$ cat config.mk
export PLATFORM = asap7
export DESIGN_NAME = load_store_unit
export DESIGN_NICKNAME = d
export VERILOG_FILES = /design/src/rtl/lsu_pkg.sv /design/src/rtl/load_store_unit_align.sv /design/src/rtl/load_store_unit.sv
export SDC_FILE = /design/constraint.sdc
export NUM_CORES = 1
export LEC_CHECK = 0
export BUFFER_PORTS_ARGS = -buffer_cell BUFx2_ASAP7_75t_R
export CAP_MARGIN = 15
export CORE_UTILIZATION = 27
export CORNER = BC
export CTS_CLUSTER_DIAMETER = 20
export DETAILED_ROUTE_END_ITERATION = 10
export SLEW_MARGIN = 20
export SYNTH_ARGS = -nofsm -noshare
export SYNTH_HDL_FRONTEND = slang
export SYNTH_SLANG_ARGS = --single-unit
$ cat constraint.sdc
# times in ps, capacitances in fF
create_clock -name clk -period 480 [get_ports clk]
set_input_delay 24 -clock clk [delete_from_list [all_inputs] [get_ports clk]]
set_output_delay 24 -clock clk [all_outputs]
set_load 5 [all_outputs]
$ cat src/rtl/lsu_pkg.sv
// Load/store unit shared types: funct3 codes, FSM states,
// access-size mask and funct3 legality helpers.
package lsu_pkg;

  localparam logic [2:0] F3_B  = 3'b000;
  localparam logic [2:0] F3_H  = 3'b001;
  localparam logic [2:0] F3_W  = 3'b010;
  localparam logic [2:0] F3_BU = 3'b100;
  localparam logic [2:0] F3_HU = 3'b101;

  typedef enum logic [1:0] {
    S_IDLE,
    S_ACC0,
    S_ACC1,
    S_RESP
  } lsu_state_e;

  function automatic logic [3:0] size_mask(
    input logic [2:0] f3
  );
    logic [3:0] m;
    case (f3[1:0])
      2'b00:   m = 4'b0001;
      2'b01:   m = 4'b0011;
      default: m = 4'b1111;
    endcase
    return m;
  endfunction

  function automatic logic f3_legal(
    input logic       st,
    input logic [2:0] f3
  );
    logic ok;
    case (f3)
      F3_B, F3_H, F3_W: ok = 1'b1;
      F3_BU, F3_HU:     ok = ~st;
      default:          ok = 1'b0;
    endcase
    return ok;
  endfunction

endpackage

$ cat src/rtl/load_store_unit_align.sv
// Lane steering for both bus phases: byte enables, store data
// shifting, and load merge with sign/zero extension.
module load_store_unit_align
  import lsu_pkg::*;
(
  input  logic [2:0]  funct3_i,
  input  logic [1:0]  off_i,
  input  logic [31:0] wdata_i,
  input  logic [31:0] rlo_i,
  input  logic [31:0] rhi_i,
  output logic [3:0]  be_lo_o,
  output logic [3:0]  be_hi_o,
  output logic [31:0] wd_lo_o,
  output logic [31:0] wd_hi_o,
  output logic        split_o,
  output logic [31:0] ldata_o
);

  logic [7:0]  be8;
  logic [63:0] wd64;
  logic [31:0] rd;
  logic [5:0]  sh;

  assign sh = {1'b0, off_i, 3'b000};

  always_comb begin
    be8  = {4'b0000, size_mask(funct3_i)} << off_i;
    wd64 = {32'b0, wdata_i} << sh;
    rd   = 32'({rhi_i, rlo_i} >> sh);
  end

  assign be_lo_o = be8[3:0];
  assign be_hi_o = be8[7:4];
  assign wd_lo_o = wd64[31:0];
  assign wd_hi_o = wd64[63:32];
  assign split_o = |be8[7:4];

  always_comb begin
    ldata_o = rd;
    case (funct3_i)
      F3_B:  ldata_o = {{24{rd[7]}}, rd[7:0]};
      F3_H:  ldata_o = {{16{rd[15]}}, rd[15:0]};
      F3_BU: ldata_o = {24'b0, rd[7:0]};
      F3_HU: ldata_o = {16'b0, rd[15:0]};
      default: ;
    endcase
  end

endmodule

$ cat src/rtl/load_store_unit.sv
// Multi-cycle load/store unit: request latch, two-phase bus FSM
// for misaligned accesses, per-transfer timeout, registered result.
module load_store_unit
  import lsu_pkg::*;
#(
  parameter int unsigned TIMEOUT_CYCLES = 16
) (
  input  logic        clk,
  input  logic        reset,
  input  logic        req_valid,
  input  logic        is_store,
  input  logic [2:0]  funct3,
  input  logic [31:0] addr,
  input  logic [31:0] wdata,
  output logic        stall,
  output logic        done,
  output logic        err,
  output logic [31:0] load_data,
  output logic        mem_req,
  output logic        mem_we,
  output logic [31:0] mem_addr,
  output logic [3:0]  mem_be,
  output logic [31:0] mem_wdata,
  input  logic        mem_ready,
  input  logic [31:0] mem_rdata
);

  localparam int CW = $clog2(TIMEOUT_CYCLES) + 1;

  lsu_state_e  state_q, state_d;
  logic        st_q, st_d;
  logic [2:0]  f3_q, f3_d;
  logic [31:0] addr_q, addr_d;
  logic [31:0] wd_q, wd_d;
  logic [31:0] rd0_q, rd0_d;
  logic        err_q, err_d;
  logic [31:0] ld_q, ld_d;
  logic [CW-1:0] cnt_q, cnt_d;

  logic [3:0]  be_lo, be_hi;
  logic [31:0] wd_lo, wd_hi;
  logic [31:0] merged;
  logic        split;
  logic [31:0] wa0, wa1;
  logic        tmo;

  // Unsplit loads merge straight from the live bus word.
  load_store_unit_align u_align (
    .funct3_i (f3_q),
    .off_i    (addr_q[1:0]),
    .wdata_i  (wd_q),
    .rlo_i    (state_q == S_ACC0 ? mem_rdata : rd0_q),
    .rhi_i    (mem_rdata),
    .be_lo_o  (be_lo),
    .be_hi_o  (be_hi),
    .wd_lo_o  (wd_lo),
    .wd_hi_o  (wd_hi),
    .split_o  (split),
    .ldata_o  (merged)
  );

  assign wa0 = {addr_q[31:2], 2'b00};
  assign wa1 = wa0 + 32'd4;
  assign tmo = (cnt_q == CW'(TIMEOUT_CYCLES - 1));
  assign load_data = ld_q;

  always_comb begin
    state_d   = state_q;
    st_d      = st_q;
    f3_d      = f3_q;
    addr_d    = addr_q;
    wd_d      = wd_q;
    rd0_d     = rd0_q;
    err_d     = err_q;
    ld_d      = ld_q;
    cnt_d     = cnt_q;
    stall     = 1'b0;
    done      = 1'b0;
    err       = 1'b0;
    mem_req   = 1'b0;
    mem_we    = 1'b0;
    mem_addr  = '0;
    mem_be    = '0;
    mem_wdata = '0;
    unique case (state_q)
      S_IDLE: begin
        stall = req_valid;
        if (req_valid) begin
          st_d   = is_store;
          f3_d   = funct3;
          addr_d = addr;
          wd_d   = wdata;
          cnt_d  = '0;
          if (f3_legal(is_store, funct3)) begin
            err_d   = 1'b0;
            state_d = S_ACC0;
          end else begin
            err_d   = 1'b1;
            ld_d    = '0;
            state_d = S_RESP;
          end
        end
      end
      S_ACC0: begin
        stall     = 1'b1;
        mem_req   = 1'b1;
        mem_we    = st_q;
        mem_addr  = wa0;
        mem_be    = be_lo;
        mem_wdata = wd_lo;
        if (mem_ready) begin
          rd0_d = mem_rdata;
          if (split) begin
            cnt_d   = '0;
            state_d = S_ACC1;
          end else begin
            ld_d    = st_q ? '0 : merged;
            state_d = S_RESP;
          end
        end else if (tmo) begin
          err_d   = 1'b1;
          ld_d    = '0;
          state_d = S_RESP;
        end else begin
          cnt_d = cnt_q + 1'b1;
        end
      end
      S_ACC1: begin
        stall     = 1'b1;
        mem_req   = 1'b1;
        mem_we    = st_q;
        mem_addr  = wa1;
        mem_be    = be_hi;
        mem_wdata = wd_hi;
        if (mem_ready) begin
          ld_d    = st_q ? '0 : merged;
          state_d = S_RESP;
        end else if (tmo) begin
          err_d   = 1'b1;
          ld_d    = '0;
          state_d = S_RESP;
        end else begin
          cnt_d = cnt_q + 1'b1;
        end
      end
      S_RESP: begin
        done    = 1'b1;
        err     = err_q;
        state_d = S_IDLE;
      end
      default: state_d = S_IDLE;
    endcase
  end

  always_ff @(posedge clk or negedge reset) begin
    if (!reset) begin
      state_q <= S_IDLE;
      st_q    <= 1'b0;
      f3_q    <= '0;
      addr_q  <= '0;
      wd_q    <= '0;
      rd0_q   <= '0;
      err_q   <= 1'b0;
      ld_q    <= '0;
      cnt_q   <= '0;
    end else begin
      state_q <= state_d;
      st_q    <= st_d;
      f3_q    <= f3_d;
      addr_q  <= addr_d;
      wd_q    <= wd_d;
      rd0_q   <= rd0_d;
      err_q   <= err_d;
      ld_q    <= ld_d;
      cnt_q   <= cnt_d;
    end
  end

endmodule

==> run summary, run 1 <==
status = finished, final reports clean
grt total ovfl = 0
worst skew pair latency = 68 ps
hold endpoint = cnt_q[1]
startpoint types = flop
vias post-DR = 12681
ANT cells = 0
Post-CTS Resized = 0
vias in the first global route = 11583
final RePlAce weighted congestion = 0.563
leading area contributor after synthesis = DFFASRHQNx1
largest net degree at the start of global routing = 138
maxcap violations = 0
Reg2Reg Capture Point = load_data[18]
Slew headroom = 28.8%
Post-Synthesis Cell Area = 139 um^2
CTS H-Tree Depth = 4
CTS tree = done
R2R depth = 7
Async SR Flop Fraction = 100%
Layout area overhead = 34.5%
post-route setup slack = 68.6 ps
routed wire length = 4090 um
FILL cells = 2403
Synthesis Warnings = 1
core area = 508 um^2
CP max FO = 29
final hold slack = 2.02 ps
Yosys cell types = 45
first-pass GRT wire length = 6270 um
Min-Delay Startpoint = mem_ready
Nets = 1734
Worst Setup End Kind = output pin
top-count cell post-synth = AO21x1
Ports = 209
Inst Count DP = 1493
post-CTS setup buffers = 0
Synth top area share = 38.1%
Worst R2R Start = state_q[1]
cts bufs inserted = 17
leakage = 95.5 nW
non-filler cells, final = 1809
Final Setup Violations = 0
top post-synthesis cells by area = DFFASRHQNx1 (38%), AO21x1 (11%), NOR2x1 (6.7%)
Mapped Cells = 1061
Hold-fix buffers, CTS = 272
Die X = 24.7 um
clock slew at the register clock pins of the worst setup and hold paths = 10 ps
most frequent cells after synthesis = AO21x1 (174), DFFASRHQNx1 (140), NOR2x1 (106), INVx1 (88), BUFx2 (84)
DR pass1 iterations = 4
Vias/cell = 7.01
Worst Skew = 14.8 ps
top_reg_cell synth = DFFASRHQNx1
syn_area_per_cell = 0.131 um^2
Final TNS setup = 0 ps
Final Max Slew Viols = 0
Crit Path Category = flop to output pin
dpl ws = 131 ps
# clock sinks = 140
sequential fraction of the synthesis area = 38.1%
Hold Path Stages = 4
crit path DAT = 387 ps
Hold Vio Cnt, Final = 0
maximum clock rate = 2430 MHz
Tot Pwr = 0.00414 W
port bufs = 206
WL per Instance = 2.26 um
minimum clock period = 411 ps
# rows = 83
CTS Buffer Depth = 2
FF-to-FF setup slack = 120 ps
All-Layer GR Usage = 8.07%
clk root buf = BUFx8
Die Area = 611 um^2
initial DRC count = 358
Die Y = 24.7 um
half-perimeter wire length after placement = 2890 um
critical path required time = 456 ps
Initial Util = 27.4%
Tcrit/Tclk final = 85.7%
Antenna Violating Nets Remaining = 0
worst hold path type = input pin to flop
Remaining DRCs = 0
pwr dens = 22100 mW/mm^2
register bit total from synthesis = 140
Least-Margin Pin Slew = 228 ps
RSZ-0062 raised after global routing = no
maximum vdd drop = 5.78 mV
share of layout cells above drive strength 1 = 43.6%
worst max-delay path, stage by stage (launching register included):
cell         delay (ps)
DFFASRHQNx1          81
INVx1                87
BUFx3                50
NAND2x1              19
AND3x1               19
AO21x1               12
AND2x2               16
BUFx2                20
cells by family (layout without fill, tap and decap cells):
group	Yosys count	in the layout	share of synthesized area, %
xor+xnor	10	10	1.15
simple gates	347	347	22.5
flops	140	140	38.1
compound gates	380	380	30.4
other cells	2	142	0.0628
buf+inv	182	624	7.87
stage by stage:
stage / utilization, % / area [um^2]
floorplan: - / 145
global placement: 31.4 / 160
detailed placement: 31.4 / 160
CTS: 36.7 / 186
global route: 36.9 / 187
finish: 36.9 / 187
per-layer routing:
metal	up-vias	routed length [um]	GRT usage, %
M2	7001	1590	19.0
M3	845	1900	15.2
M5	0	133	2.15
M6	0	0	0
M4	122	475	3.30
M7	-	0	0
M1	4713	-	-
final cells by class:
| type | count | area, um^2 | area share (%) |
|---|---|---|---|
| Multi-Input combinational cell | 737 | 75.3 | 40.2 |
| Sequential cell | 140 | 53.1 | 28.3 |
| Timing Repair Buffer | 501 | 36.8 | 19.6 |
| Tie cell | 142 | 6.21 | 3.31 |
| Clock buffer | 20 | 5.79 | 3.09 |
| Tap cell | 166 | 4.84 | 2.58 |
| Inverter | 91 | 4.02 | 2.15 |
| Clock inverter | 12 | 1.27 | 0.677 |
report_power, final:
part	switching, W	internal, W	total, W
Sequential	0.000265	0.000727	0.000992
Clock	0.000225	0.000361	0.000586
Combinational	0.00137	0.00119	0.00256
flip-flops by register name (all words and copies together) (netlist names):
register	cells
addr_q	32
cnt_q	5
err_q	1
f3_q	3
load_data	32
rd0_q	32
st_q	1
state_q	2
wd_q	32
placed cells by master, fill, tap and decap left out, types with 11 or more instances in the layout:
| master | count |
|---|---|
| BUFx2 | 490 |
| AO21x1 | 174 |
| DFFASRHQNx1 | 140 |
| TIEHIx1 | 140 |
| NOR2x1 | 106 |
| INVx1 | 88 |
| AND2x2 | 61 |
| NAND2x1 | 57 |
| AND3x1 | 48 |
| OA211x2 | 40 |
| OR3x1 | 37 |
| AOI21x1 | 30 |
| OA21x2 | 26 |
| OAI22x1 | 20 |
| OAI21x1 | 18 |
| AO221x1 | 16 |
| BUFx16f | 16 |
| AO32x1 | 13 |
| OR2x2 | 12 |
| OR4x1 | 11 |
worst max path at each step:
stage	from	to	slack [ps]	depth (start not counted)
6_report	addr_q[0]	mem_wdata[29]	69	7
5_1_grt	addr_q[0]	mem_wdata[29]	56	7
4_1_cts	addr_q[0]	mem_wdata[29]	82	7
3_5_place_dp	state_q[1]	load_data[19]	131	7
3_3_place_gp	state_q[1]	load_data[27]	137	7
2_1_floorplan	addr_q[4]	mem_addr[25]	208	7
(Power assumes the default switching activity.)
==> run 2: changes to the inputs <==
- RECOVER_POWER: unset -> 25
==> run 2 against run 1 <==
  * Via count is the same
  * Sequential power is essentially flat
  * Total power is essentially flat
  * Utilization is essentially flat
  * Non-clock buffer count is the same
  * Setup slack is the same
  * Combinational power is essentially flat
  * First-iteration DRC count is the same
  * Highest routed layer unchanged
==> run summary, run 2 (synthesis gave the netlist of run 1 again) <==
status = finished, final reports clean
Hold Vio Cnt, Final = 0 (unchanged)
Int Power = 0.00228 W (about the same)
grt total ovfl = 0 (unchanged)
CP max FO = 29 (unchanged)
combinational power share = 61.9% (about the same)
Slew headroom = 21.3% (-7.5 points)
Worst Skew = 14.8 ps (unchanged)
Clk pwr share = 14.2% (about the same)
Remaining DRCs = 0 (unchanged)
core area = 508 um^2 (unchanged)
Die Area = 611 um^2 (unchanged)
post-CTS setup buffers = 0 (unchanged)
leakage = 95.4 nW (-0.14%)
routed wire length = 4090 um (unchanged)
worst hold path type = input pin to flop
crit-path cells = INVx1 > BUFx3 > NAND2x1 > AND3x1 > AO21x1 > AND2x2 > BUFx2
# rows = 83 (unchanged)
commonest cells after routing, fill and taps aside = BUFx2 (493), AO21x1 (174), DFFASRHQNx1 (140), TIEHIx1 (140), NOR2x1 (106)
RSZ-0062 raised after global routing = no
half-perimeter wire length after placement = 2890 um (unchanged)
final RePlAce weighted congestion = 0.563 (unchanged)
CTS Buffer Depth = 2 (unchanged)
switching share of power = 44.9% (about the same)
Critical-path top delay cell = INVx1
# clock sinks = 140 (unchanged)
Post-CTS Resized = 0 (unchanged)
critical path required time = 456 ps (about the same)
crit path DAT = 387 ps (about the same)
vias post-DR = 12681 (unchanged)
Ports = 209 (unchanged)
initial DRC count = 358 (unchanged)
Least-Margin Pin Slew = 252 ps (+24.0 ps)
maximum clock rate = 2430 MHz (unchanged)
Layout area overhead = 34.4% (about the same)
Antenna Violating Nets Remaining = 0 (unchanged)
maxcap violations = 0 (unchanged)
Worst Setup End Kind = output pin
cts bufs inserted = 17 (unchanged)
largest net degree at the start of global routing = 138 (unchanged)
Final Setup Violations = 0 (unchanged)
Tcrit/Tclk final = 85.7% (unchanged)
Hold-fix buffers, CTS = 272 (unchanged)
Nets = 1734 (unchanged)
clk root buf = BUFx8
Initial Util = 27.4% (unchanged)
Final Util = 36.8% (about the same)
dpl cell area = 160 um^2 (unchanged)
Die X = 24.7 um (unchanged)
startpoint types = flop
vias in the first global route = 11583 (unchanged)
worst skew pair latency = 68 ps (about the same)
Crit Path Category = flop to output pin
crit-path max cell delay = 87 ps (about the same)
power share of the sequential group = 24.0% (about the same)
pwr dens = 22100 mW/mm^2 (about the same)
maximum vdd drop = 5.78 mV (about the same)
CTS H-Tree Depth = 4 (unchanged)
Die Y = 24.7 um (unchanged)
Tot Pwr = 0.00414 W (about the same)
WL per Instance = 2.26 um (unchanged)
ANT cells = 0 (unchanged)
Final TNS setup = 0 ps (unchanged)
DR pass1 iterations = 4 (unchanged)
share of layout cells above drive strength 1 = 43.6% (unchanged)
port bufs = 206 (unchanged)
CTS tree = done
minimum clock period = 411 ps (unchanged)
Vias/cell = 7.01 (unchanged)
Final Max Slew Viols = 0 (unchanged)
clock slew at the register clock pins of the worst setup and hold paths = 10 ps (about the same)
first-pass GRT wire length = 6270 um (unchanged)
Finished Cell Area = 187 um^2 (about the same)
All-Layer GR Usage = 8.07% (unchanged)
most common cell after layout, fill and taps aside = BUFx2
NetSw = 0.00186 W (about the same)
run 2: cell type report:
cell class / instances / area [um^2]
repair buffers: 501 / 36.7
clock inverters: 12 / 1.27
flip-flops and latches: 140 / 53.1
inverters: 91 / 4.02
multi-input cells: 737 / 75.3
tie cells: 142 / 6.21
clock buffers: 20 / 5.79
well taps: 166 / 4.84
fillers: 2406 / 321
run 2: worst max-delay path: cells and delay by family (launching register included):
kind	cells	cell delay, ps
flip-flops	1	81
AO/OA/AOI/OAI	1	12
AND/OR/NAND/NOR	3	54
buffers and inverters	3	157
run 2: path summary, 6_finish.rpt:
path	from	endpoint	slack [ps]	depth (start not counted)
worst max-delay path	addr_q[0]	mem_wdata[29]	69	7
max in group asynchronous	reset	load_data[22]	363	5
worst min register to register	load_data[9]	load_data[9]	39	1
worst min-delay path	mem_ready	cnt_q[1]	2	4
min in group asynchronous	reset	addr_q[24]	21	5
worst max register to register	state_q[1]	load_data[18]	120	7
run 2: routing by layer:
metal	wire, um	global-route usage (%)	part of all wire (%)	vias to the layer above
M6	0	0	0	0
M5	133	2.15	3.2	0
M3	1900	15.2	46	845
M7	0	0	0	-
M4	475	3.30	12	122
M1	-	-	-	4713
M2	1590	19.0	39	7001
run 2: power groups by stage:
stage | sequential, W | clock (W) | combinational [W]
3_3_place_gp | 0.000995 | 0 | 0.00236
5_1_grt | 0.00101 | 0.000609 | 0.00266
4_1_cts | 0.000990 | 0.000591 | 0.00255
3_5_place_dp | 0.000996 | 0 | 0.00237
6_report | 0.000992 | 0.000586 | 0.00256
2_1_floorplan | 0.000913 | 0 | 0.00207
run 2: metrics by stage:
step | setup WS, ps | hold slack, ps | instances
2_1_floorplan | 208 | 7.10 | 1201
3_3_place_gp | 137 | 33.9 | 1493
3_5_place_dp | 131 | 33.8 | 1493
4_1_cts | 82.0 | 0.0755 | 1797
5_1_grt | 56.0 | 0.780 | 1809
6_report | 68.6 | 2.02 | 1809
==> run 3: changes to the inputs <==
- CAP_MARGIN: 15 -> unset
- PLACE_DENSITY: unset -> 0.57
==> run 3 against run 2 <==
  * Die area unchanged
  * Fmax is 8.2% higher
  * First-iteration DRC count is 7.0% lower
  * Sequential share of layout area rose by 0.18 points
  * Via count is 1.3% lower
  * Hold slack got worse by 0.17 ps
==> run summary, run 3 (synthesis gave the netlist of run 1 again) <==
status = finished, final reports clean
vias post-DR = 12512 (-1.3%)
M2 WL = 1590 um (about the same)
cts bufs inserted = 17 (unchanged)
crit path DAT = 356 ps (-31 ps)
Die Area = 611 um^2 (unchanged)
Post-CTS Resized = 0 (unchanged)
Die Y = 24.7 um (unchanged)
Worst path top cell family by delay = flip-flops
CTS H-Tree Depth = 4 (unchanged)
M3 Routed Length = 1900 um (+0.16%)
most frequent CP cell = INVx2
half-perimeter wire length after placement = 2910 um (+0.54%)
critical path required time = 456 ps (about the same)
clock slew at the register clock pins of the worst setup and hold paths = 10 ps (about the same)
initial DRC count = 333 (-7.0%)
CP max FO = 20 (-31%)
worst hold path type = input pin to flop
most common cell after layout, fill and taps aside = BUFx2
final RePlAce weighted congestion = 0.558 (-0.84%)
pwr dens = 22300 mW/mm^2 (+0.85%)
crit-path max cell delay = 86 ps (about the same)
Remaining DRCs = 0 (unchanged)
largest net degree at the start of global routing = 116 (-16%)
clk root buf = BUFx8
Final Max Slew Viols = 0 (unchanged)
Initial Util = 27.4% (unchanged)
Worst Setup End Kind = output pin
Final Setup Violations = 0 (unchanged)
minimum clock period = 380 ps (-31.3 ps)
maxcap violations = 0 (unchanged)
WL per Instance = 2.28 um (+0.85%)
Slew headroom = 24.1% (+2.8 points)
# rows = 83 (unchanged)
Finished Cell Area = 186 um^2 (-0.63%)
Vias/cell = 6.99 (-0.23%)
startpoint types = flop
grt total ovfl = 0 (unchanged)
Nets = 1715 (-1.1%)
All-Layer GR Usage = 8.07% (about the same)
crit-path cells = INVx2 > NAND2x2 > AND2x4 > INVx2 > OA211x2 > BUFx2
Tcrit/Tclk final = 79.2% (-6.5 points)
routed wire length = 4080 um (-0.27%)
Die X = 24.7 um (unchanged)
Antenna Violating Nets Remaining = 0 (unchanged)
Crit Path Category = flop to output pin
Hold Vio Cnt, Final = 0 (unchanged)
Critical-path top delay cell = DFFASRHQNx1
commonest cells after routing, fill and taps aside = BUFx2 (475), AO21x1 (174), DFFASRHQNx1 (140), TIEHIx1 (140), NOR2x1 (106)
Hold-fix buffers, CTS = 265 (-2.6%)
Worst Skew = 7.71 ps (-7.12 ps)
maximum vdd drop = 5.34 mV (-7.5%)
vias in the first global route = 11467 (-1.0%)
share of layout cells above drive strength 1 = 42.9% (-0.69 points)
CP Buf/Inv Count = 3 (unchanged)
post-CTS setup buffers = 0 (unchanged)
Layout area overhead = 33.5%
first-pass GRT wire length = 6220 um (-0.77%)
RSZ-0062 raised after global routing = no
CTS Buffer Depth = 2 (unchanged)
CTS tree = done
DR pass1 iterations = 4 (unchanged)
M4 WL = 463 um (-2.5%)
maximum clock rate = 2630 MHz (+8.2%)
Least-Margin Pin Slew = 243 ps (-8.86 ps)
# clock sinks = 140 (unchanged)
leakage = 95.0 nW (-0.44%)
dpl cell area = 160 um^2 (about the same)
ANT cells = 0 (unchanged)
Final TNS setup = 0 ps (unchanged)
worst skew pair latency = 63 ps (-5 ps)
Ports = 209 (unchanged)
core area = 508 um^2 (unchanged)
port bufs = 206 (unchanged)
run 3: final cells by class:
class | instances | area, um^2
clock buffers | 24 | 6.60
flip-flops and latches | 140 | 53.1
well taps | 166 | 4.84
fillers | 2563 | 322
multi-input cells | 737 | 75.3
tie cells | 142 | 6.21
inverters | 91 | 4.02
repair buffers | 482 | 35.4
clock inverters | 7 | 0.612
run 3: worst reg2reg max path, delay by kind of cell (launching register included):
kind | cells | stage delay, ps
flops | 1 | 86
simple gates | 4 | 168
buf+inv | 2 | 61
compound gates | 1 | 37
run 3: worst paths after layout:
check	slack, ps	cells after the start	end	startpoint
min in group asynchronous	11	3	addr_q[27]	reset
max in group asynchronous	387	3	load_data[17]	reset
worst min-delay path	2	4	wd_q[21]	wdata[21]
worst min register to register	39	1	load_data[13]	load_data[13]
worst max register to register	120	7	load_data[29]	state_q[1]
worst max-delay path	100	6	mem_addr[26]	state_q[1]
run 3: report_power, final:
group | leakage [nW] | internal [W] | switching, W | total, W
logic | 72.1 | 0.00118 | 0.00137 | 0.00255
clock network | 7.01 | 0.000400 | 0.000213 | 0.000612
registers | 15.8 | 0.000728 | 0.000256 | 0.000984
total | 95.0 | 0.00231 | 0.00184 | 0.00415
run 3: per-layer routing:
layer,part of all wire [%],global-route usage (%),vias up
M7,0,0,-
M6,0,0,0
M5,3.2,2.08,0
M4,11,3.87,118
M3,46,15.2,722
M2,39,18.6,6998
M1,-,-,4674
run 3: stage by stage:
step	power (W)	util (%)	hold slack [ps]	instances	worst slack [ps]
floorplan	0.00298	-	7.10	1201	208
global route	0.00429	36.6	0.304	1789	87.9
global placement	0.00336	31.4	38.7	1492	135
CTS	0.00415	36.6	0.0361	1788	101
detailed placement	0.00336	31.4	38.9	1492	129
finish	0.00415	36.6	1.86	1789	99.9
